Note: the PDK is modified. The flow below ran on IHP SG13G2 with a modified .lib file, in which the cells' delays, pin capacitances and power were randomly rescaled. The results are therefore not those of the original IHP SG13G2. The other PDK files (.lef, .gds, wire RC) are unchanged.

**src/rtl/console_io_bridge_pkg.sv**
```systemverilog
// Shared definitions for the console bridge: RX capture FSM states and
// error-flag bit positions.
package console_io_bridge_pkg;

    typedef enum logic [1:0] {
        RX_IDLE     = 2'd0,
        RX_ACK      = 2'd1,
        RX_WAIT_LOW = 2'd2
    } rx_state_t;

    localparam int ERR_TX_OVF = 0;
    localparam int ERR_RX_UDF = 1;

endpackage

```
**src/rtl/console_io_bridge_sync_fifo.sv**
```systemverilog
// Synchronous first-word fall-through FIFO with modulo-depth pointers and an
// explicit occupancy counter; a push while full is accepted only alongside a pop.
module sync_fifo #(
    parameter int WIDTH = 8,
    parameter int DEPTH = 16
) (
    input  logic                       CLK,
    input  logic                       RESET,
    input  logic                       push,
    input  logic [WIDTH-1:0]           push_data,
    input  logic                       pop,
    output logic [WIDTH-1:0]           head,
    output logic [$clog2(DEPTH):0]     count,
    output logic                       full,
    output logic                       empty
);

    localparam int AW = $clog2(DEPTH);
    localparam logic [AW:0] FULL_CNT = (AW+1)'(DEPTH);

    logic [WIDTH-1:0] mem [DEPTH];
    logic [AW-1:0]    wr_ptr;
    logic [AW-1:0]    rd_ptr;
    logic [AW:0]      count_q;
    logic             do_push;
    logic             do_pop;

    assign empty   = (count_q == '0);
    assign full    = (count_q == FULL_CNT);
    assign count   = count_q;
    assign do_pop  = pop && !empty;
    assign do_push = push && (!full || do_pop);
    // Head reads as zero when empty so the outputs are clean after reset.
    assign head    = empty ? '0 : mem[rd_ptr];

    always_ff @(posedge CLK or posedge RESET) begin
        if (RESET) begin
            wr_ptr  <= '0;
            rd_ptr  <= '0;
            count_q <= '0;
        end else begin
            if (do_push) wr_ptr <= wr_ptr + 1'b1;
            if (do_pop)  rd_ptr <= rd_ptr + 1'b1;
            case ({do_push, do_pop})
                2'b10:   count_q <= count_q + 1'b1;
                2'b01:   count_q <= count_q - 1'b1;
                default: count_q <= count_q;
            endcase
        end
    end

    always_ff @(posedge CLK) begin
        if (do_push) mem[wr_ptr] <= push_data;
    end

endmodule

```
**src/rtl/console_io_bridge.sv**
```systemverilog
// Buffered console channel: TX/RX FIFOs between the core's console registers
// and the console pins, a 4-phase capture FSM for input and sticky error flags.
module console_io_bridge
    import console_io_bridge_pkg::*;
#(
    parameter int DATA_W    = 8,
    parameter int OUT_DEPTH = 16,
    parameter int IN_DEPTH  = 16
) (
    input  logic                         CLK,
    input  logic                         RESET,
    input  logic                         wr_en,
    input  logic [DATA_W-1:0]            wr_data,
    input  logic                         rd_en,
    output logic [DATA_W-1:0]            rd_data,
    output logic [$clog2(OUT_DEPTH):0]   out_count,
    output logic [$clog2(IN_DEPTH):0]    in_count,
    output logic                         out_full,
    output logic                         in_empty,
    output logic [1:0]                   err_flags,
    input  logic                         err_clr,
    output logic [DATA_W-1:0]            CONSOLE_OUT,
    output logic                         CONSOLE_OUT_valid,
    input  logic                         CONSOLE_OUT_ready,
    input  logic [DATA_W-1:0]            CONSOLE_IN,
    input  logic                         CONSOLE_IN_valid,
    output logic                         CONSOLE_IN_ack
);

    logic      tx_empty;
    logic      tx_pop;
    logic      rx_full;
    logic      rx_pop;
    logic      capture;
    logic [1:0] err_set;
    rx_state_t state_q;
    rx_state_t state_d;

    assign CONSOLE_OUT_valid = !tx_empty;
    assign tx_pop            = CONSOLE_OUT_valid && CONSOLE_OUT_ready;
    assign rx_pop            = rd_en && !in_empty;
    assign CONSOLE_IN_ack    = (state_q == RX_ACK);

    sync_fifo #(.WIDTH(DATA_W), .DEPTH(OUT_DEPTH)) u_tx_fifo (
        .CLK       (CLK),
        .RESET     (RESET),
        .push      (wr_en),
        .push_data (wr_data),
        .pop       (tx_pop),
        .head      (CONSOLE_OUT),
        .count     (out_count),
        .full      (out_full),
        .empty     (tx_empty)
    );

    sync_fifo #(.WIDTH(DATA_W), .DEPTH(IN_DEPTH)) u_rx_fifo (
        .CLK       (CLK),
        .RESET     (RESET),
        .push      (capture),
        .push_data (CONSOLE_IN),
        .pop       (rx_pop),
        .head      (rd_data),
        .count     (in_count),
        .full      (rx_full),
        .empty     (in_empty)
    );

    always_ff @(posedge CLK or posedge RESET) begin
        if (RESET) state_q <= RX_IDLE;
        else       state_q <= state_d;
    end

    // A held request is captured once; WAIT_LOW blocks re-capture until valid drops.
    always_comb begin
        state_d = state_q;
        capture = 1'b0;
        case (state_q)
            RX_IDLE: begin
                if (CONSOLE_IN_valid && (!rx_full || rx_pop)) begin
                    capture = 1'b1;
                    state_d = RX_ACK;
                end
            end
            RX_ACK:      state_d = RX_WAIT_LOW;
            RX_WAIT_LOW: if (!CONSOLE_IN_valid) state_d = RX_IDLE;
            default:     state_d = RX_IDLE;
        endcase
    end

    always_comb begin
        err_set             = 2'b00;
        err_set[ERR_TX_OVF] = wr_en && out_full && !tx_pop;
        err_set[ERR_RX_UDF] = rd_en && in_empty;
    end

    // A new error in the same cycle as err_clr wins over the clear.
    always_ff @(posedge CLK or posedge RESET) begin
        if (RESET) begin
            err_flags <= 2'b00;
        end else begin
            for (int i = 0; i < 2; i++) begin
                if (err_set[i])   err_flags[i] <= 1'b1;
                else if (err_clr) err_flags[i] <= 1'b0;
            end
        end
    end

endmodule

```
**config.mk**
```make
export PLATFORM = ihp-sg13g2
export DESIGN_NAME = console_io_bridge
export DESIGN_NICKNAME = d
export VERILOG_FILES = /design/src/rtl/console_io_bridge_pkg.sv /design/src/rtl/console_io_bridge_sync_fifo.sv /design/src/rtl/console_io_bridge.sv
export SDC_FILE = /design/constraint.sdc
export NUM_CORES = 1
export LEC_CHECK = 0
export BUFFER_PORTS_ARGS = -buffer_cell sg13g2_buf_2
export CAP_MARGIN = 0
export CORE_MARGIN = 20
export CORE_UTILIZATION = 40
export DETAILED_ROUTE_END_ITERATION = 8
export GPL_TIMING_DRIVEN = 0
export HOLD_SLACK_MARGIN = 0.03
export LIB_FILES = /design/modified/sg13g2_stdcell_typ_1p20V_25C.lib
export SLEW_MARGIN = 10
export SYNTH_ARGS = -nofsm -noshare
export SYNTH_HDL_FRONTEND = slang
export SYNTH_SLANG_ARGS = --single-unit
export TNS_END_PERCENT = 50
```
**constraint.sdc**
```tcl
create_clock -name CLK -period 2.04 [get_ports CLK]
set_input_delay 0.612 -clock CLK [delete_from_list [all_inputs] [get_ports CLK]]
set_output_delay 0.612 -clock CLK [all_outputs]
set_load 0.05 [all_outputs]
```
**ihp-sg13g2_excerpts/config.mk**
```make
# Some lines of ihp-sg13g2/config.mk
# A value set with ?= is a default, which the design's own settings replace.
export DONT_USE_CELLS += \
sg13g2_lgcp_1 \
sg13g2_sighold \
sg13g2_slgcp_1 \
sg13g2_dfrbp_2
export MIN_ROUTING_LAYER    ?= Metal2
export MAX_ROUTING_LAYER    ?= Metal5
```
**ihp-sg13g2_excerpts/tech.lef**
```lef
# Some lines of ihp-sg13g2/lef/sg13g2_tech.lef
LAYER Metal2
  TYPE ROUTING ;
  DIRECTION VERTICAL ;
  PITCH 0.48 ;
  WIDTH 0.20 ;
END Metal2
LAYER Metal3
  TYPE ROUTING ;
  DIRECTION HORIZONTAL ;
  PITCH 0.42 ;
  WIDTH 0.20 ;
END Metal3
LAYER Metal4
  TYPE ROUTING ;
  DIRECTION VERTICAL ;
  PITCH 0.48 ;
  WIDTH 0.20 ;
END Metal4
LAYER Metal5
  TYPE ROUTING ;
  DIRECTION HORIZONTAL ;
  PITCH 0.42 ;
  WIDTH 0.20 ;
END Metal5
# Some lines of ihp-sg13g2/lef/sg13g2_stdcell.lef
SITE CoreSite
  CLASS CORE ;
  SIZE 0.48 BY 3.78 ;
END CoreSite
```
**ihp-sg13g2_excerpts/setRC.tcl**
```tcl
# Some lines of ihp-sg13g2/setRC.tcl
# Resistance in kohm and capacitance in pF, per um of wire. Final timing uses extracted values instead.
set_layer_rc -layer Metal2 -resistance 2.53519E-03 -capacitance 1.69121E-04
set_layer_rc -layer Metal3 -resistance 1.54329E-03 -capacitance 1.82832E-04
set_layer_rc -layer Metal4 -resistance 6.31424E-04 -capacitance 1.66454E-04
set_layer_rc -layer Metal5 -resistance 6.84051E-04 -capacitance 8.57431E-05
set_wire_rc -signal -resistance 2.07259E-03 -capacitance 1.73072E-04
set_wire_rc -clock -resistance 2.48603E-03 -capacitance 1.44812E-04
```
**ihp-sg13g2_excerpts/modified/cells.lib**
```liberty
/* modified .lib: these are not the original PDK's values */
/* Excerpt of the modified library that the flow read. Cells: for some kinds of gate, the type with
   the most total area after synthesis (run 1). Some cells of the worst setup path after layout (run
   1) are included. Delay tables are given for some arcs of that path, cut to the rows and columns
   near its slews and loads. Where several tables fit an arc's edges, the slowest sets its delay;
   tables that set no delay on this path are left out. The other tables are samples, cut to their
   first index points. Other cells, attributes and tables are omitted. */
/* /design/modified/sg13g2_stdcell_typ_1p20V_25C.lib (modified) */
library (sg13g2_stdcell_typ_1p20V_25C) {
  delay_model : table_lookup;
  capacitive_load_unit (1,pf);
  leakage_power_unit : "1pW";
  time_unit : "1ns";
  voltage_unit : "1V";
  nom_voltage : 1.2;
  power_lut_template (POWER_7x7ds1) {
    variable_1 : input_transition_time;
    variable_2 : total_output_net_capacitance;
  }
  lu_table_template (TIMING_DELAY_7x7ds1) {
    variable_1 : input_net_transition;
    variable_2 : total_output_net_capacitance;
  }
  power_lut_template (passive_POWER_7x1ds1) {
    variable_1 : input_transition_time;
  }
  cell (sg13g2_a22oi_1) {
    area : 10.8486;
    cell_leakage_power : 87.485;
    pin (Y) {
      direction : "output";
      function : "!((A1*A2)+(B1*B2))";
      timing () {
        related_pin : "A1";
        timing_sense : negative_unate;
        timing_type : combinational;
        cell_rise (TIMING_DELAY_7x7ds1) {
          index_1 ("0.0186, 0.0966");
          index_2 ("0.001, 0.0234");
          values ( \
            "0.0611051, 0.209671", \
            "0.0926916, 0.247307" \
          );
        }
      }
    }
    pin (A1) {
      direction : "input";
      capacitance : 0.00328983;
      rise_capacitance : 0.0032654;
      fall_capacitance : 0.00331425;
    }
    pin (A2) {
      direction : "input";
      capacitance : 0.00328143;
      rise_capacitance : 0.00333588;
      fall_capacitance : 0.00322699;
    }
    pin (B1) {
      direction : "input";
      capacitance : 0.00322014;
      rise_capacitance : 0.00336555;
      fall_capacitance : 0.00307474;
    }
    pin (B2) {
      direction : "input";
      capacitance : 0.00319631;
      rise_capacitance : 0.00326352;
      fall_capacitance : 0.00312912;
    }
  }
  cell (sg13g2_and2_1) {
    area : 9.072;
    cell_leakage_power : 145.867;
    pin (X) {
      direction : "output";
      function : "(A*B)";
      timing () {
        related_pin : "B";
        timing_sense : positive_unate;
        timing_type : combinational;
        cell_fall (TIMING_DELAY_7x7ds1) {
          index_1 ("0.0186, 0.0966");
          index_2 ("0.001, 0.0234");
          values ( \
            "0.0639026, 0.122684", \
            "0.101261, 0.161218" \
          );
        }
      }
    }
    pin (A) {
      direction : "input";
      capacitance : 0.00241543;
      rise_capacitance : 0.00241715;
      fall_capacitance : 0.0024137;
    }
    pin (B) {
      direction : "input";
      capacitance : 0.00240931;
      rise_capacitance : 0.00246002;
      fall_capacitance : 0.0023586;
    }
  }
  cell (sg13g2_buf_1) {
    area : 7.2576;
    cell_leakage_power : 70.6029;
    pin (X) {
      direction : "output";
      function : "A";
      internal_power () {
        related_pin : "A";
        rise_power (POWER_7x7ds1) {
          index_1 ("0.0186, 0.0966, 0.174");
          index_2 ("0.001, 0.0234, 0.039");
          values ( \
            "0.00474297, 0.00508327, 0.00507453", \
            "0.00451773, 0.00479666, 0.00486041", \
            "0.00454926, 0.00475388, 0.00476104" \
          );
        }
      }
    }
    pin (A) {
      direction : "input";
      capacitance : 0.00228602;
      rise_capacitance : 0.00231566;
      fall_capacitance : 0.00225639;
    }
  }
  cell (sg13g2_buf_16) {
    area : 45.36;
    pin (X) {
      direction : "output";
      function : "A";
      timing () {
        related_pin : "A";
        timing_sense : positive_unate;
        timing_type : combinational;
        cell_rise (TIMING_DELAY_7x7ds1) {
          index_1 ("0.0186, 0.0966, 0.174");
          index_2 ("0.001, 0.3744, 0.624");
          values ( \
            "0.0548502, 0.127343, 0.170523", \
            "0.0917378, 0.1654, 0.208489", \
            "0.115665, 0.191304, 0.234201" \
          );
        }
      }
    }
    pin (A) {
      direction : "input";
      capacitance : 0.0172204;
      rise_capacitance : 0.0175092;
      fall_capacitance : 0.0169316;
    }
  }
  cell (sg13g2_buf_4) {
    area : 14.5152;
    pin (X) {
      direction : "output";
      function : "A";
      timing () {
        related_pin : "A";
        timing_sense : positive_unate;
        timing_type : combinational;
        cell_fall (TIMING_DELAY_7x7ds1) {
          index_1 ("0.0186, 0.0966, 0.174");
          index_2 ("0.001, 0.0936");
          values ( \
            "0.0611957, 0.124113", \
            "0.0978482, 0.161754", \
            "0.122034, 0.187985" \
          );
        }
      }
    }
    pin (A) {
      direction : "input";
      capacitance : 0.00373917;
      rise_capacitance : 0.00389779;
      fall_capacitance : 0.00358056;
    }
  }
  cell (sg13g2_buf_8) {
    area : 23.5872;
    pin (X) {
      direction : "output";
      function : "A";
      timing () {
        related_pin : "A";
        timing_sense : positive_unate;
        timing_type : combinational;
        cell_rise (TIMING_DELAY_7x7ds1) {
          index_1 ("0.0186, 0.0966");
          index_2 ("0.001, 0.1872, 0.312");
          values ( \
            "0.054753, 0.126137, 0.169126", \
            "0.0918049, 0.164341, 0.207185" \
          );
        }
      }
    }
    pin (A) {
      direction : "input";
      capacitance : 0.00865144;
      rise_capacitance : 0.00879594;
      fall_capacitance : 0.00850695;
    }
  }
  cell (sg13g2_dfrbpq_1) {
    area : 48.9888;
    cell_leakage_power : 530.937;
    pin (Q) {
      direction : "output";
      function : "IQ";
      timing () {
        related_pin : "CLK";
        timing_sense : non_unate;
        timing_type : rising_edge;
        cell_rise (TIMING_DELAY_7x7ds1) {
          index_1 ("0.0186, 0.0966");
          index_2 ("0.001, 0.0234, 0.039");
          values ( \
            "0.10004, 0.141796, 0.169518", \
            "0.124085, 0.166209, 0.194006" \
          );
        }
      }
    }
    pin (CLK) {
      direction : "input";
      capacitance : 0.00218805;
      rise_capacitance : 0.00234579;
      fall_capacitance : 0.00200402;
      internal_power () {
        rise_power (passive_POWER_7x1ds1) {
          index_1 ("0.0186, 0.0966");
          values ( \
            "0.0100526, 0.00970106" \
          );
        }
      }
    }
    pin (D) {
      direction : "input";
      capacitance : 0.0011215;
      rise_capacitance : 0.00111353;
      fall_capacitance : 0.00112948;
    }
    pin (RESET_B) {
      direction : "input";
      capacitance : 0.00401846;
      rise_capacitance : 0.00402631;
      fall_capacitance : 0.00401192;
    }
    ff (IQ,IQN) {
      clear : "RESET_B'";
      clocked_on : "CLK";
      next_state : "D";
    }
  }
  cell (sg13g2_inv_1) {
    area : 5.4432;
    cell_leakage_power : 62.3732;
    pin (Y) {
      direction : "output";
      function : "!(A)";
      timing () {
        related_pin : "A";
        timing_sense : negative_unate;
        timing_type : combinational;
        cell_rise (TIMING_DELAY_7x7ds1) {
          index_1 ("0.0186, 0.0966");
          index_2 ("0.001, 0.0234");
          values ( \
            "0.0178913, 0.0738603", \
            "0.0346551, 0.11082" \
          );
        }
      }
    }
    pin (A) {
      direction : "input";
      capacitance : 0.00229396;
      rise_capacitance : 0.00233536;
      fall_capacitance : 0.00225257;
    }
  }
  cell (sg13g2_mux2_1) {
    area : 18.144;
    cell_leakage_power : 142.877;
    pin (X) {
      direction : "output";
      function : "(!S*A0)+(S*A1)";
      internal_power () {
        related_pin : "S";
        rise_power (POWER_7x7ds1) {
          index_1 ("0.0186, 0.0966, 0.174");
          index_2 ("0.001, 0.0234");
          values ( \
            "0.00744295, 0.00775504", \
            "0.00736805, 0.00766432", \
            "0.00734247, 0.00758068" \
          );
        }
      }
    }
    pin (A0) {
      direction : "input";
      capacitance : 0.00211322;
      rise_capacitance : 0.00214549;
      fall_capacitance : 0.00208094;
    }
    pin (A1) {
      direction : "input";
      capacitance : 0.0021923;
      rise_capacitance : 0.00222444;
      fall_capacitance : 0.00216016;
    }
    pin (S) {
      direction : "input";
      capacitance : 0.00383824;
      rise_capacitance : 0.00387341;
      fall_capacitance : 0.00380306;
    }
  }
  cell (sg13g2_mux4_1) {
    area : 38.1024;
    pin (X) {
      direction : "output";
      function : "(A0*(!S0*!S1))+(A1*(S0*!S1))+(A2*(!S0*S1))+(A3*(S0*S1))";
      timing () {
        related_pin : "A3";
        timing_sense : positive_unate;
        timing_type : combinational;
        cell_fall (TIMING_DELAY_7x7ds1) {
          index_1 ("0.0186, 0.0966, 0.174");
          index_2 ("0.001, 0.0234, 0.039");
          values ( \
            "0.137317, 0.202073, 0.234106", \
            "0.161782, 0.226426, 0.258665", \
            "0.181717, 0.246797, 0.278891" \
          );
        }
      }
      timing () {
        related_pin : "S0";
        timing_sense : negative_unate;
        timing_type : combinational;
        when : "(A2 * !A3 * S1)";
        cell_fall (TIMING_DELAY_7x7ds1) {
          index_1 ("0.0186, 0.0966, 0.174");
          index_2 ("0.001, 0.0234");
          values ( \
            "0.155868, 0.220623", \
            "0.187542, 0.252185", \
            "0.207748, 0.27232" \
          );
        }
      }
    }
    pin (A0) {
      direction : "input";
      capacitance : 0.00211462;
      rise_capacitance : 0.00214767;
      fall_capacitance : 0.00208158;
    }
    pin (A1) {
      direction : "input";
      capacitance : 0.0020974;
      rise_capacitance : 0.00212842;
      fall_capacitance : 0.00206639;
    }
    pin (A2) {
      direction : "input";
      capacitance : 0.0021136;
      rise_capacitance : 0.00214533;
      fall_capacitance : 0.00208187;
    }
    pin (A3) {
      direction : "input";
      capacitance : 0.00216054;
      rise_capacitance : 0.00219138;
      fall_capacitance : 0.00212969;
    }
    pin (S0) {
      direction : "input";
      capacitance : 0.00626907;
      rise_capacitance : 0.0074713;
      fall_capacitance : 0.00506684;
    }
    pin (S1) {
      direction : "input";
      capacitance : 0.00381372;
      rise_capacitance : 0.00385571;
      fall_capacitance : 0.00377173;
    }
  }
  cell (sg13g2_nand2_1) {
    area : 7.2576;
    cell_leakage_power : 46.31;
    pin (Y) {
      direction : "output";
      function : "!(A*B)";
      timing () {
        related_pin : "A";
        timing_sense : negative_unate;
        timing_type : combinational;
        cell_rise (TIMING_DELAY_7x7ds1) {
          index_1 ("0.0186, 0.0966");
          index_2 ("0.001, 0.0234, 0.039");
          values ( \
            "0.0209006, 0.0799115, 0.119688", \
            "0.0402092, 0.119152, 0.160348" \
          );
        }
      }
    }
    pin (A) {
      direction : "input";
      capacitance : 0.00239532;
      rise_capacitance : 0.00242994;
      fall_capacitance : 0.0023607;
    }
    pin (B) {
      direction : "input";
      capacitance : 0.00247184;
      rise_capacitance : 0.0025697;
      fall_capacitance : 0.00237397;
    }
  }
  cell (sg13g2_nor2_1) {
    area : 7.2576;
    cell_leakage_power : 69.6557;
    pin (Y) {
      direction : "output";
      function : "!(A+B)";
      timing () {
        related_pin : "A";
        timing_sense : negative_unate;
        timing_type : combinational;
        cell_rise (TIMING_DELAY_7x7ds1) {
          index_1 ("0.0186, 0.0966, 0.174");
          index_2 ("0.001, 0.0234, 0.039");
          values ( \
            "0.039431, 0.162542, 0.246934", \
            "0.061674, 0.191798, 0.276474", \
            "0.0737599, 0.217324, 0.30308" \
          );
        }
      }
    }
    pin (A) {
      direction : "input";
      capacitance : 0.00301027;
      rise_capacitance : 0.00298206;
      fall_capacitance : 0.00303849;
    }
    pin (B) {
      direction : "input";
      capacitance : 0.00288987;
      rise_capacitance : 0.00296284;
      fall_capacitance : 0.00281689;
    }
  }
  cell (sg13g2_o21ai_1) {
    area : 9.072;
    cell_leakage_power : 100.046;
    pin (Y) {
      direction : "output";
      function : "!((A1+A2)*B1)";
      timing () {
        related_pin : "A1";
        timing_sense : negative_unate;
        timing_type : combinational;
        cell_rise (TIMING_DELAY_7x7ds1) {
          index_1 ("0.0186, 0.0966");
          index_2 ("0.001, 0.0234");
          values ( \
            "0.0521364, 0.174429", \
            "0.0743717, 0.199705" \
          );
        }
      }
    }
    pin (A1) {
      direction : "input";
      capacitance : 0.00343898;
      rise_capacitance : 0.00353346;
      fall_capacitance : 0.0033445;
    }
    pin (A2) {
      direction : "input";
      capacitance : 0.00340741;
      rise_capacitance : 0.00359809;
      fall_capacitance : 0.00321673;
    }
    pin (B1) {
      direction : "input";
      capacitance : 0.00327382;
      rise_capacitance : 0.00336561;
      fall_capacitance : 0.00318203;
    }
  }
  cell (sg13g2_or2_1) {
    area : 9.072;
    cell_leakage_power : 78.1286;
    pin (X) {
      direction : "output";
      function : "(A+B)";
      timing () {
        related_pin : "A";
        timing_sense : positive_unate;
        timing_type : combinational;
        cell_rise (TIMING_DELAY_7x7ds1) {
          index_1 ("0.0186, 0.0966");
          index_2 ("0.001, 0.0234");
          values ( \
            "0.0620034, 0.134575", \
            "0.102883, 0.176031" \
          );
        }
      }
    }
    pin (A) {
      direction : "input";
      capacitance : 0.00209844;
      rise_capacitance : 0.00209041;
      fall_capacitance : 0.00210646;
    }
    pin (B) {
      direction : "input";
      capacitance : 0.00195255;
      rise_capacitance : 0.00199662;
      fall_capacitance : 0.00190848;
    }
  }
  cell (sg13g2_tiehi) {
    area : 7.2576;
    cell_leakage_power : 39.4849;
    pin (L_HI) {
      direction : "output";
      function : "1";
    }
  }
  cell (sg13g2_xnor2_1) {
    area : 14.5152;
    cell_leakage_power : 177.238;
    pin (Y) {
      direction : "output";
      function : "!(A^B)";
      timing () {
        related_pin : "A";
        timing_sense : non_unate;
        timing_type : combinational;
        cell_rise (TIMING_DELAY_7x7ds1) {
          index_1 ("0.0186, 0.0966, 0.174");
          index_2 ("0.001, 0.0234, 0.039");
          values ( \
            "0.041341, 0.141675, 0.210024", \
            "0.0622727, 0.166123, 0.234748", \
            "0.0752759, 0.187239, 0.256457" \
          );
        }
      }
    }
    pin (A) {
      direction : "input";
      capacitance : 0.00528448;
      rise_capacitance : 0.00531568;
      fall_capacitance : 0.00525328;
    }
    pin (B) {
      direction : "input";
      capacitance : 0.00478301;
      rise_capacitance : 0.00480303;
      fall_capacitance : 0.00476299;
    }
  }
}
```
Results with the modified .lib:
Yosys cells after proc, flatten, opt, wreduce, memory -nomap -nowiden:

Memory sizes are Yosys's and may differ from the RTL's.
Index checks and enable logic that the tools add are counted.

* $add $sub $neg: 8
* $mul: 0
* divide/modulo/power cells: 0
* order comparisons: 0
* eq/ne operators: 10
* shift operators: 0
* multiplexer cells: 16
* bitwise logic cells: 0
* reduce and logical (&&, ||, !) cells: 26

Operators by type and width (number)
* $pmux 5 s2: 2
* $add 4x1->4 const B: 4
* $mux 8: 2
* $add 5x1->5 const B: 2
* $eq 5x5->1 const B: 2
* $logic_and 1x1->1: 10
* $logic_not 5->1: 2
* $sub 5x1->5 const B: 2
* $mux 1: 9
* $reduce_bool 2->1: 4
* $eq 2x1->1 const B: 3
* $eq 2x2->1 const B: 3
* $pmux 2 s3: 1
* $logic_not 1->1: 5
* $mux 2: 2
* $ne 2x2->1 const B: 2
* $logic_or 1x1->1: 3
* $logic_not 2->1: 1
* $reduce_and 2->1: 1

* register bits: 30
* latch bits: 0
* RAM bits: 256
* memory bits (read-only): 0
* input port bits: 23
* output and inout bits: 32
* logic and storage cells: 71
* memories: 2

Memories
* u_rx_fifo.mem: words 16, width 8, rd ports 1, clocked after Yosys merged registers in 0, wr ports 1, RTL line console_io_bridge_sync_fifo.sv:21 `logic [WIDTH-1:0] mem [DEPTH];`
* u_tx_fifo.mem: words 16, width 8, rd ports 1, clocked after Yosys merged registers in 0, wr ports 1, RTL line console_io_bridge_sync_fifo.sv:21

Longest topological paths before layout:

Gate-level depths: netlist (run 1).

* word-level depth: 10
* gate-level depth with buffers: 11

Hierarchy:

A second synthesis (run 1) with hierarchy kept.

* cells, all modules: 973
* area total of the unflattened synthesis: 24938.7 µm²

Modules (own cells, without submodules)
* sync_fifo: times used 2, cells each 476, area an instance 12296.1 µm², sequential area each 6907.4 µm²
* console_io_bridge: times used 1, cells each 21, area an instance 346.5 µm², sequential area each 196.0 µm²

Least setup slack after synthesis (run 1):

OpenSTA, ideal clock, no wires.

* kind: register -> output
* start: register u_tx_fifo.rd_ptr[0]
* end: output port CONSOLE_OUT[4]
* arrival: 1053 ps
* data required time: 1428 ps
* setup slack: 375 ps
* cell stages (with the launch flop): 6
* path through: dfrbpq_1 buf_2 buf_1 mux4_1 mux4_1 nor2b_1

* word-level cells in the longest chain between the ends: 2

Ends and longest elaborated chain
* start: declaration: RTL line console_io_bridge_sync_fifo.sv:23 `logic [AW-1:0] rd_ptr;`
* start signal: assignment: RTL line console_io_bridge_sync_fifo.sv:43 `if (do_pop) rd_ptr <= rd_ptr + 1'b1;`
* $mem_v2 16x8
* $mux 8: RTL line console_io_bridge_sync_fifo.sv:34 `assign head = empty ? '0 : mem[rd_ptr];`
* end: declaration: RTL line console_io_bridge.sv:22 `output logic [DATA_W-1:0] CONSOLE_OUT,`

No other way between the ends.

Worst setup path in the final report (run 1):

* start: register u_rx_fifo.rd_ptr[0]
* end: output port rd_data[6]

* word-level cells in the longest chain between the ends: 2

Ends and longest elaborated chain
* start: declaration: RTL line console_io_bridge_sync_fifo.sv:23
* start signal: assignment: RTL line console_io_bridge_sync_fifo.sv:43
* $mem_v2 16x8
* $mux 8: RTL line console_io_bridge_sync_fifo.sv:34
* end: declaration: RTL line console_io_bridge.sv:15 `output logic [DATA_W-1:0] rd_data,`

No other way between the ends.

Use of the excerpt's cells after synthesis (run 1):

Cells by type
* dfrbpq_1: number 286, area 14010.8 µm²
* mux2_1: number 257, area 4663.0 µm²
* mux4_1: number 80, area 3048.2 µm²
* buf_1: number 53, area 384.7 µm²
* xnor2_1: number 17, area 246.8 µm²
* buf_4: number 15, area 217.7 µm²
* buf_8: number 8, area 188.7 µm²
* nor2_1: number 21, area 152.4 µm²
* nand2_1: number 18, area 130.6 µm²
* and2_1: number 11, area 99.8 µm²
* a22oi_1: number 7, area 75.9 µm²
* o21ai_1: number 8, area 72.6 µm²
* inv_1: number 9, area 49.0 µm²
* or2_1: number 5, area 45.4 µm²
* tiehi: number 1, area 7.3 µm²
* other types (20): number 122, area 1270.1 µm²
* total: number 918, area 24662.9 µm²

Worst setup path after layout (run 1), arc by arc:

Loads are pin plus wire capacitance. Wire resistance can move a delay away from a plain table lookup.

* kind: register -> output
* launch clock arrival: 0.2940 ns

Arc by arc
* dfrbpq_1: pins CLK -> Q, transitions rise -> rise, input wire delay 0.0000 ns, input slew 0.0230 ns, load capacitance 0.0276 pF, arc delay 0.1502 ns
* buf_8: pins A -> X, transitions rise -> rise, input wire delay 0.0008 ns, input slew 0.0755 ns, load capacitance 0.0272 pF, arc delay 0.0918 ns
* buf_4: pins A -> X, transitions rise -> rise, input wire delay 0.0001 ns, input slew 0.0283 ns, load capacitance 0.0456 pF, arc delay 0.1097 ns
* buf_16: pins A -> X, transitions rise -> rise, input wire delay 0.0013 ns, input slew 0.0590 ns, load capacitance 0.0883 pF, arc delay 0.0902 ns
* mux4_1: pins S0 -> X, transitions rise -> fall, input wire delay 0.0014 ns, input slew 0.0353 ns, load capacitance 0.0126 pF, arc delay 0.1960 ns
* mux4_1: pins A3 -> X, transitions fall -> fall, input wire delay 0.0003 ns, input slew 0.0537 ns, load capacitance 0.0048 pF, arc delay 0.1592 ns
* and2_1: pins B -> X, transitions fall -> fall, input wire delay 0.0000 ns, input slew 0.0392 ns, load capacitance 0.0211 pF, arc delay 0.1266 ns
* buf_4: pins A -> X, transitions fall -> fall, input wire delay 0.0005 ns, input slew 0.0776 ns, load capacitance 0.0548 pF, arc delay 0.1252 ns

* arrival: 1.3486 ns
* data required time: 1.4280 ns
* setup slack: 0.0794 ns

Results with the modified .lib:
==> results.json, run 1 <==
{
  "outcome": "finished, final reports clean",
  "placed_cells": 1255,
  "diodes": 0,
  "cts.sinks": 286,
  "metal3WireLength_mm": 20.1,
  "drv_cap": 0,
  "wl_metal4_um": 210,
  "skew_ns": 0.00724,
  "coreArea_mm2": 0.0599,
  "first_iter_violations": 315,
  "cts_buffers": 45,
  "fin_total_pwr_mw": 22.4,
  "initial_core_util_pct": 41.2,
  "p_per_area_mw_per_mm2": 752,
  "n_tap_cell": 0,
  "placed_area_mm2": 0.0272,
  "p_int_mw": 16.8,
  "rrSetupSlack_ns": 0.77,
  "hp-class": "register to register",
  "cts_tree": "built",
  "critPathCapture": "rd_data[6]",
  "row_count": 64,
  "finalInstanceArea_mm2": 0.0297,
  "layout_commonest_cell": "dfrbpq_1",
  "finalCritPeriodShare_pct": 96.1,
  "sw_frac_of_total_pct": 24.8,
  "gp_congestion": 0.493,
  "switchingPower_mw": 5.54,
  "yosys-top-cells-area": "dfrbpq_1 57%, mux2_1 19%, mux4_1 12%, buf_1 1.6%, buf_2 1.2%",
  "max_slew_margin_pct": 86.4,
  "required_ns": 1.43,
  "clk_latency_ns": 0.30,
  "pwr-share-clk_pct": 18.6,
  "synth_cell_types": 35,
  "setup_ws_ns": 0.0794,
  "antenna_found_initial": 0,
  "final_cell_mix": "285 x dfrbpq_1, 257 x mux2_1, 256 x tiehi, 80 x mux4_1, 78 x buf_1",
  "reg2reg_from": "u_rx_fifo.count[2]",
  "wl_metal2_mm": 21.6,
  "cp_max_fo": 8,
  "power.leakage_nw": 1480,
  "htree_num_levels": 3,
  "place_hpwl_mm": 31.8,
  "grt_max_degree": 9,
  "hold_ws_ns": 0.210,
  "rr_endpoint": "u_rx_fifo.mem[2][6]",
  "wire_per_inst_um": 32.1,
  "period_minus_slack_ns": 1.96,
  "syn-mean-instance-area_um2": 26.9,
  "ys_seq_area_share_pct": 56.8,
  "vias_per_cell": 5.91,
  "root_buffer": "buf_8",
  "fp.dieH_um": 288,
  "rr_worst_depth": 9,
  "rsz0062_at_grt": "false",
  "wl_mm": 41.9,
  "syn_area_mm2": 0.0247,
  "synth-seq-cells": 286,
  "area_growth_pct": 20.5,
  "drc_errors": 0,
  "drv_slew": 0,
  "fillers": 3177,
  "die_w_um": 288,
  "comb_power_share_pct": 32.1,
  "final_core_util_pct": 49.6,
  "grt_pass1_vias": 8629,
  "vdd_ir_drop_max_uv": 8160,
  "grt_overflow_total": 0,
  "synthFlopType": "dfrbpq_1",
  "vias": 7731,
  "fanout_violations": 0,
  "power.share.sequential_pct": 49.4,
  "crit_start": "u_rx_fifo.rd_ptr[0]",
  "yosysTopAreaCell": "dfrbpq_1",
  "synth_top_area_share_pct": 56.8,
  "max_freq_ghz": 0.510,
  "dieArea_mm2": 0.0831,
  "firstDrtPassIters": 4,
  "ant_nets": 0,
  "hold_viol": 0,
  "cts_buffer_depth": 3,
  "port_buffers": 37,
  "synthCells": 918,
  "crit_path_start_kind": "register",
  "layout.nets": 1328,
  "setup_violations": 0,
  "final_cells": 1308,
  "clk_pin_slew_worst_paths_ns": 0.02,
  "ys_warn_count": 1,
  "grtUsageTotal_pct": 6.60,
  "pin_count": 55,
  "worst_pin_slew_ns": 0.342,
  "end_kind": "output port",
  "fin_setup_tns_ns": 0,
  "critPathArrivalTime_ns": 1.35,
  "critPathKind": "register to output port",
  "drive_above_1_share_pct": 14.3,
  "grt_pass1_wl_mm": 63.9,
  "place_ws_ns": -0.286
}
[cell usage after synthesis, types with 6 or more instances]
master and number:
a22oi_1 7, dfrbpq_1 286, mux2_1 257, nand2b_1 10
nand3_1 10, buf_1 53, xnor2_1 17, buf_4 15
nor2_2 6, nor3_1 8, mux4_1 80, inv_1 9
nor2_1 21, buf_8 8, and2_1 11, nand2_1 18
xor2_1 7, o21ai_1 8, nor2b_1 16, buf_2 33
[cells by family after synthesis]
kind of cell,Yosys count,synth area share (%)
mux,337,31.3
flops,286,56.8
simple gates,128,4.85
buf+inv,119,4.69
xor+xnor,24,1.41
compound gates,23,0.941
other cells,1,0.0294
[area by class of cell]
type                            count  area, um2  share of cell area, %
Buffer                            106       1130                   3.82
Clock buffer                       49       2030                   6.82
Clock inverter                      1       7.26                 0.0244
Inverter                           10       68.9                  0.232
Multi-Input combinational cell    512       9500                   32.0
Sequential cell                   286      14000                   47.2
Tie cell                          256       1860                   6.25
Timing Repair Buffer               88       1100                   3.70
[critical path, cell delays in order, from the launching register on]
cell	delay (ns)
dfrbpq_1	0.15
buf_8	0.09
buf_4	0.11
buf_16	0.09
mux4_1	0.20
mux4_1	0.16
and2_1	0.13
buf_4	0.13
[metal layers]
layer,track usage (%),vias up,part of all wire (%)
Metal1,-,4147,-
Metal4,0,0,0.50
Metal3,11.5,46,48
Metal5,0,-,0
Metal2,15.2,3538,52
[power groups by stage]
| stage | clock, mW | combinational (mW) | sequential (mW) |
|---|---|---|---|
| after detailed placement | 0 | 6.68 | 11.1 |
| after global placement | 0 | 6.49 | 11.0 |
| final | 4.15 | 7.17 | 11.0 |
| after floorplan | 0 | 4.97 | 10.9 |
| after global routing | 4.43 | 7.69 | 11.2 |
| after CTS | 4.23 | 7.02 | 11.0 |
[state kept, by name (all words and copies together) (netlist names)]
name / count
u_tx_fifo.rd_ptr: 4
err_flags: 2
u_rx_fifo.wr_ptr: 4
u_rx_fifo.count: 5
u_rx_fifo.rd_ptr: 4
u_rx_fifo.mem: 128
u_tx_fifo.mem: 128
u_tx_fifo.count: 5
state_q: 2
u_tx_fifo.wr_ptr: 4
[worst min-delay path by stage]
stage	startpoint	to	slack, ns	cells past startpoint
after detailed placement	u_tx_fifo.wr_ptr[2]	u_tx_fifo.wr_ptr[2]	0.20	1
after global placement	u_tx_fifo.wr_ptr[2]	u_tx_fifo.wr_ptr[2]	0.20	1
final	u_tx_fifo.mem[15][2]	u_tx_fifo.mem[15][2]	0.21	1
after global routing	u_rx_fifo.mem[12][2]	u_rx_fifo.mem[12][2]	0.21	1
after floorplan	u_tx_fifo.wr_ptr[2]	u_tx_fifo.wr_ptr[2]	0.18	1
after CTS	u_tx_fifo.wr_ptr[2]	u_tx_fifo.wr_ptr[2]	0.21	1
[what timing repair did]
item                                    4_1_cts  5_1_grt
setup buffers                                 2        4
pin swaps                                     1        0
cloned                                        0        0
hold buffers                                  0        0
endpoints found under the hold margin         0        0
gates resized for setup                      59       25
endpoints found under the setup margin       17       16
(Power assumes the default switching activity.)
==> inputs of run 2 (changes only) <==
==> constraint.sdc (replaced) <==
create_clock -name CLK -period 2.51 [get_ports CLK]
set_input_delay 0.753 -clock CLK [delete_from_list [all_inputs] [get_ports CLK]]
set_output_delay 0.753 -clock CLK [all_outputs]
set_load 0.05 [all_outputs]
Results with the modified .lib:
==> run 2 against run 1 <==
  * Worst setup slack gained 0.041 ns
  * Via count shrank 0.45%
  * Core utilization shrank 0.74 points
  * Cell count shrank 0.23%
  * Die area is the same
  * Largest power group unchanged
  * Register-to-register slack gained 0.33 ns
  * Final area shrank 1.5%
  * Sequential share of layout area grew 0.71 points
  * Flip-flop and latch count is the same
  * Critical path type unchanged
  * Sequential power shrank 19%
  * Non-clock buffer count shrank 3
==> results.json, run 2 (synthesis results as in run 1) <==
{
  "outcome": "finished, final reports clean",
  "ant_nets": 0,
  "required_ns": 1.76,
  "cts_tree": "built",
  "n_tap_cell": 0,
  "period_minus_slack_ns": 2.39,
  "cts_buffers": 45,
  "grt_pass1_vias": 8628,
  "max_freq_ghz": 0.419,
  "largestRegisters": "u_rx_fifo.mem: 128 flops, u_tx_fifo.mem: 128 flops",
  "vias_per_cell": 5.90,
  "layout_commonest_cell": "dfrbpq_1",
  "drv_cap": 0,
  "dieArea_mm2": 0.0831,
  "end_kind": "output port",
  "grt_overflow_total": 0,
  "metal3WireLength_mm": 20.0,
  "wire_per_inst_um": 32.1,
  "postCtsSetupBuffers": 0,
  "clk_pin_slew_worst_paths_ns": 0.02,
  "final_cells": 1305,
  "critPathArrivalTime_ns": 1.64,
  "grtUsageTotal_pct": 6.58,
  "sw_frac_of_total_pct": 25.0,
  "final_cell_mix": "286 x dfrbpq_1, 257 x mux2_1, 256 x tiehi, 85 x buf_1, 80 x mux4_1",
  "gp_congestion": 0.493,
  "wl_metal4_um": 428,
  "place_hpwl_mm": 31.8,
  "first_iter_violations": 324,
  "vias": 7696,
  "grt_max_degree": 9,
  "port_buffers": 37,
  "wl_mm": 41.9,
  "hold_buffers": 0,
  "hold_viol": 0,
  "fanout_violations": 0,
  "drive_above_1_share_pct": 13.0,
  "coreArea_mm2": 0.0599,
  "switchingPower_mw": 4.43,
  "drv_slew": 0,
  "setup_violations": 0,
  "htree_num_levels": 3,
  "firstDrtPassIters": 4,
  "rsz0062_at_grt": "false",
  "antenna_found_initial": 0,
  "setup_ws_ns": 0.121,
  "clk_latency_ns": 0.29,
  "crit_path_start_kind": "register",
  "hp-class": "register to register",
  "wl_metal2_mm": 21.4,
  "drc_errors": 0,
  "fin_setup_tns_ns": 0,
  "initial_core_util_pct": 41.2,
  "grt_pass1_wl_mm": 63.8,
  "place_ws_ns": 0.0428,
  "pin_count": 55,
  "cts.sinks": 286,
  "critPathKind": "register to output port",
  "power.share.sequential_pct": 50.4,
  "max_slew_margin_pct": 86.4,
  "cts_buffer_depth": 3,
  "p_per_area_mw_per_mm2": 606,
  "finalInstanceArea_mm2": 0.0293,
  "row_count": 64,
  "skew_ns": 0.00806,
  "power.leakage_nw": 1490,
  "diodes": 0,
  "vdd_ir_drop_max_uv": 6020,
  "layout.nets": 1325,
  "root_buffer": "buf_8",
  "cp_max_fo": 8,
  "fp.dieH_um": 288,
  "comb_power_share_pct": 30.6,
  "finalCritPeriodShare_pct": 95.2,
  "worst_pin_slew_ns": 0.340,
  "die_w_um": 288,
  "area_growth_pct": 18.7,
  "placed_area_mm2": 0.0272,
  "final_core_util_pct": 48.8,
  "placed_cells": 1255,
  "pwr-share-clk_pct": 19.1,
  "p_int_mw": 13.3
}
==> run 2: cell count changes in the layout (fill, tap and decap cells not counted), sizes merged <==
cell | previous run | this run
buf | 243 | 240
==> run 2: per-stage QoR <==
stage          hold WS (ns)  power (mW)
5_1_grt               0.214        18.6
2_1_floorplan         0.182        12.9
3_3_place_gp          0.198        14.2
3_5_place_dp          0.199        14.4
4_1_cts               0.205        17.9
6_report              0.208        17.7
==> run 2: path summary, 6_finish.rpt <==
kind / startpoint / endpoint / slack (ns) / cells past startpoint
max: u_rx_fifo.rd_ptr[0] / rd_data[3] / 0.12 / 8
min: u_tx_fifo.wr_ptr[2] / u_tx_fifo.wr_ptr[2] / 0.21 / 1
max reg2reg: u_rx_fifo.count[2] / u_rx_fifo.count[1] / 1.10 / 11
min reg2reg: u_tx_fifo.wr_ptr[2] / u_tx_fifo.wr_ptr[2] / 0.21 / 1
max in group asynchronous: RESET / u_tx_fifo.rd_ptr[1] / 1.23 / 5
min in group asynchronous: RESET / u_tx_fifo.count[4] / 0.80 / 3
==> run 2: repair_timing <==
item,4_1_cts,5_1_grt
endpoints found under the setup margin,15,15
cloned,0,0
resized for setup,10,9
pin swaps,0,0
hold endpoints to repair,0,0
==> run 2: metal layers <==
layer,vias up,track usage [%],share of wire [%]
Metal5,-,0,0
Metal4,0,0,1.0
Metal3,48,11.5,48
Metal2,3511,15.2,51
Metal1,4137,-,-
==> run 2: cell type report <==
type	count	area, um2
plain buffers	109	1090
repair buffers	82	715
multi-input cells	512	9490
clock inverters	1	7.26
clock buffers	49	2030
fillers	3202	30700
flip-flops and latches	286	14000
tie cells	256	1860
inverters	10	67.1
==> run 2: power by group through the flow <==
stage	logic (mW)	clock network, mW	registers (mW)
2_1_floorplan	4.04	0	8.84
3_3_place_gp	5.28	0	8.93
3_5_place_dp	5.43	0	8.99
4_1_cts	5.48	3.44	8.95
5_1_grt	5.87	3.60	9.09
6_report	5.42	3.38	8.93
==> run 2: critical path, stage by stage (launching register included) <==
cell and delay, ns:
dfrbpq_1 0.11, buf_2 0.09, buf_2 0.18, buf_2 0.16
buf_4 0.16, mux4_1 0.21, mux4_1 0.16, and2_1 0.12
buf_2 0.15
==> inputs of run 3 (changes only) <==
--- a/config.mk
+++ b/config.mk
@@ -5,6 +5,7 @@
 export SDC_FILE = /design/constraint.sdc
 export NUM_CORES = 1
 export LEC_CHECK = 0
+export ABC_AREA = 1
 export BUFFER_PORTS_ARGS = -buffer_cell sg13g2_buf_2
 export CAP_MARGIN = 0
 export CORE_MARGIN = 20
Results with the modified .lib:
==> run 3 against run 2 <==
  * Area after synthesis up 2.2%
  * Register-to-register slack better by 0.03 ns
  * Highest routed layer unchanged
  * Clock skew up 0.0016 ns
  * Combinational power up 6.6%
  * Critical path type unchanged
  * Critical path depth up 1
  * Maximum frequency down 2.5%
  * Largest cell class unchanged
  * Worst hold slack worse by 0.021 ns
  * Non-clock buffer count up 56
  * Via count up 52%
==> results.json, run 3 <==
{
  "final_core_util_pct": 49.3,
  "critPathArrivalTime_ns": 1.70,
  "firstDrtPassIters": 5,
  "cts_buffers": 45,
  "ys_warn_count": 1,
  "max_freq_ghz": 0.408,
  "clk_pin_slew_worst_paths_ns": 0.03,
  "fanout_violations": 0,
  "comb_power_share_pct": 32.2,
  "multi_input_area_mm2": 0.00961,
  "layout_commonest_cell": "nand2_1",
  "worst_pin_slew_ns": 0.433,
  "p_per_area_mw_per_mm2": 592,
  "fillers": 3550,
  "required_ns": 1.76,
  "pin_count": 55,
  "cts_tree": "built",
  "rr_worst_depth": 10,
  "crit_top_cell": "buf_1",
  "grt_pass1_vias": 11900,
  "critPathKind": "register to output port",
  "cts.sinks": 286,
  "power.share.sequential_pct": 48.8,
  "syn_area_mm2": 0.0252,
  "gp_congestion": 0.494,
  "finalCritPeriodShare_pct": 97.6,
  "root_buffer": "buf_8",
  "vdd_ir_drop_max_uv": 10600,
  "area_growth_pct": 20.4,
  "max_slew_margin_pct": 82.7,
  "diodes": 0,
  "vias": 11700,
  "drv_slew": 0,
  "power.leakage_nw": 1490,
  "yosysTopAreaCell": "dfrbpq_1",
  "first_iter_violations": 627,
  "final_cell_mix": "341 x nand2_1, 286 x dfrbpq_1, 256 x tiehi, 249 x o21ai_1, 142 x nand3_1",
  "ys_seq_area_share_pct": 55.6,
  "grt_overflow_total": 0,
  "hp-class": "register to register",
  "n_tap_cell": 0,
  "antenna_found_initial": 0,
  "synth_top_area_share_pct": 55.6,
  "skew_ns": 0.00965,
  "initial_core_util_pct": 40.9,
  "synthCells": 1529,
  "hold_buffers": 0,
  "outcome": "finished, final reports clean",
  "die_w_um": 291,
  "yosys-top-cells-area": "dfrbpq_1 56%, nand2_1 9.8%, o21ai_1 9.0%, nand3_1 5.1%, nand2b_1 4.1%",
  "period_minus_slack_ns": 2.45,
  "setup_ws_ns": 0.0603,
  "synthFlopType": "dfrbpq_1",
  "synthTopCellsByCount": "341 x nand2_1, 286 x dfrbpq_1, 249 x o21ai_1",
  "synth.most_common_cell": "nand2_1",
  "wl_mm": 57.6,
  "fin_total_pwr_mw": 18.0,
  "vias_per_cell": 5.91,
  "cp_max_fo": 8,
  "setup_violations": 0,
  "sw_frac_of_total_pct": 31.2,
  "synth-seq-cells": 286,
  "hold_viol": 0,
  "drv_cap": 0,
  "cts_buffer_depth": 3,
  "htree_num_levels": 3,
  "rsz0062_at_grt": "true",
  "crit_path_start_kind": "register",
  "layout.nets": 1999,
  "grtUsageTotal_pct": 8.78,
  "row_count": 65,
  "path_cells": "buf_1 -> inv_1 -> buf_1 -> buf_1 -> nand4_1 -> nand3_1 -> a21o_1 -> inv_1 -> buf_2",
  "reg2reg_from": "u_rx_fifo.count[2]",
  "crit_slowest_cell": "buf_1",
  "clk_latency_ns": 0.30,
  "grt_max_degree": 9,
  "end_kind": "output port",
  "hold_ws_ns": 0.186,
  "place_ws_ns": 0.203,
  "area.sequential_mm2": 0.0140,
  "syn-mean-instance-area_um2": 16.5,
  "min-delay-start": "u_rx_fifo.count[4]",
  "drive_above_1_share_pct": 11.9,
  "ant_nets": 0,
  "coreArea_mm2": 0.0616,
  "switchingPower_mw": 5.60,
  "pwr-share-clk_pct": 19.1,
  "dieArea_mm2": 0.0847,
  "place_hpwl_mm": 44.5,
  "fp.dieH_um": 291,
  "port_buffers": 54,
  "drc_errors": 0,
  "largestRegisters": "u_rx_fifo.mem: 128 flops, u_tx_fifo.mem: 128 flops",
  "crit_start": "u_rx_fifo.rd_ptr[2]",
  "p_int_mw": 12.4,
  "postCtsSetupBuffers": 0,
  "slowest_delay_ns": 0.24,
  "wire_per_inst_um": 29.1,
  "hold_depth": 1,
  "grt_pass1_wl_mm": 86.2,
  "synth_cell_types": 29
}
[run 3: layer usage]
layer | track usage, % | vias up | wire (um)
Metal1 | - | 5932 | -
Metal5 | 0 | - | 0
Metal2 | 21.6 | 5475 | 29700
Metal3 | 14.2 | 295 | 25600
Metal4 | 0.0810 | 0 | 2290
[run 3: power groups by stage]
stage / combinational [mW] / sequential, mW / clock (mW)
CTS: 5.67 / 8.75 / 3.44
global route: 6.34 / 8.89 / 3.60
floorplan: 3.67 / 8.71 / 0
finish: 5.78 / 8.76 / 3.42
detailed placement: 5.63 / 8.79 / 0
global placement: 5.33 / 8.73 / 0
[run 3: final timing paths]
kind | end | slack [ns]
max in group asynchronous | u_tx_fifo.count[2] | 1.45
worst min register to register | u_rx_fifo.count[4] | 0.19
worst max register to register | u_rx_fifo.mem[1][6] | 1.13
worst min-delay path | u_rx_fifo.count[4] | 0.19
worst max-delay path | rd_data[5] | 0.06
min in group asynchronous | err_flags[0] | 0.65
[run 3: per-stage QoR]
stage,instance area (um2),std cells,setup TNS [ns]
6_report,30300,1979,0
5_1_grt,30300,1979,-0.00687
4_1_cts,30300,1979,0
3_5_place_dp,28200,1929,0
3_3_place_gp,27500,1838,0
2_1_floorplan,27100,1784,0
[run 3: logic make-up after synthesis]
family | synth area share [%]
simple gates | 22.8
compound gates | 11.7
flops | 55.6
buf+inv | 6.28
mux | 2.30
xor+xnor | 1.38
other cells | 0.0288
[run 3: cell type report]
cell class	count	area share, %
inverters	83	1.57
flip-flops and latches	286	46.2
multi-input cells	1057	31.7
tie cells	256	6.12
repair buffers	145	4.10
clock buffers	49	6.68
plain buffers	102	3.66
clock inverters	1	0.0239
[run 3: critical path, delay by kind of cell, from the launching register on]
| kind | cells | cell delay (ns) |
|---|---|---|
| compound gates | 1 | 0.16 |
| buf+inv | 6 | 0.77 |
| flops | 1 | 0.11 |
| simple gates | 2 | 0.36 |
[run 3: timing repair]
item,4_1_cts,5_1_grt
pin swaps,0,2
endpoints found under the setup margin,15,16
gates resized for setup,6,29
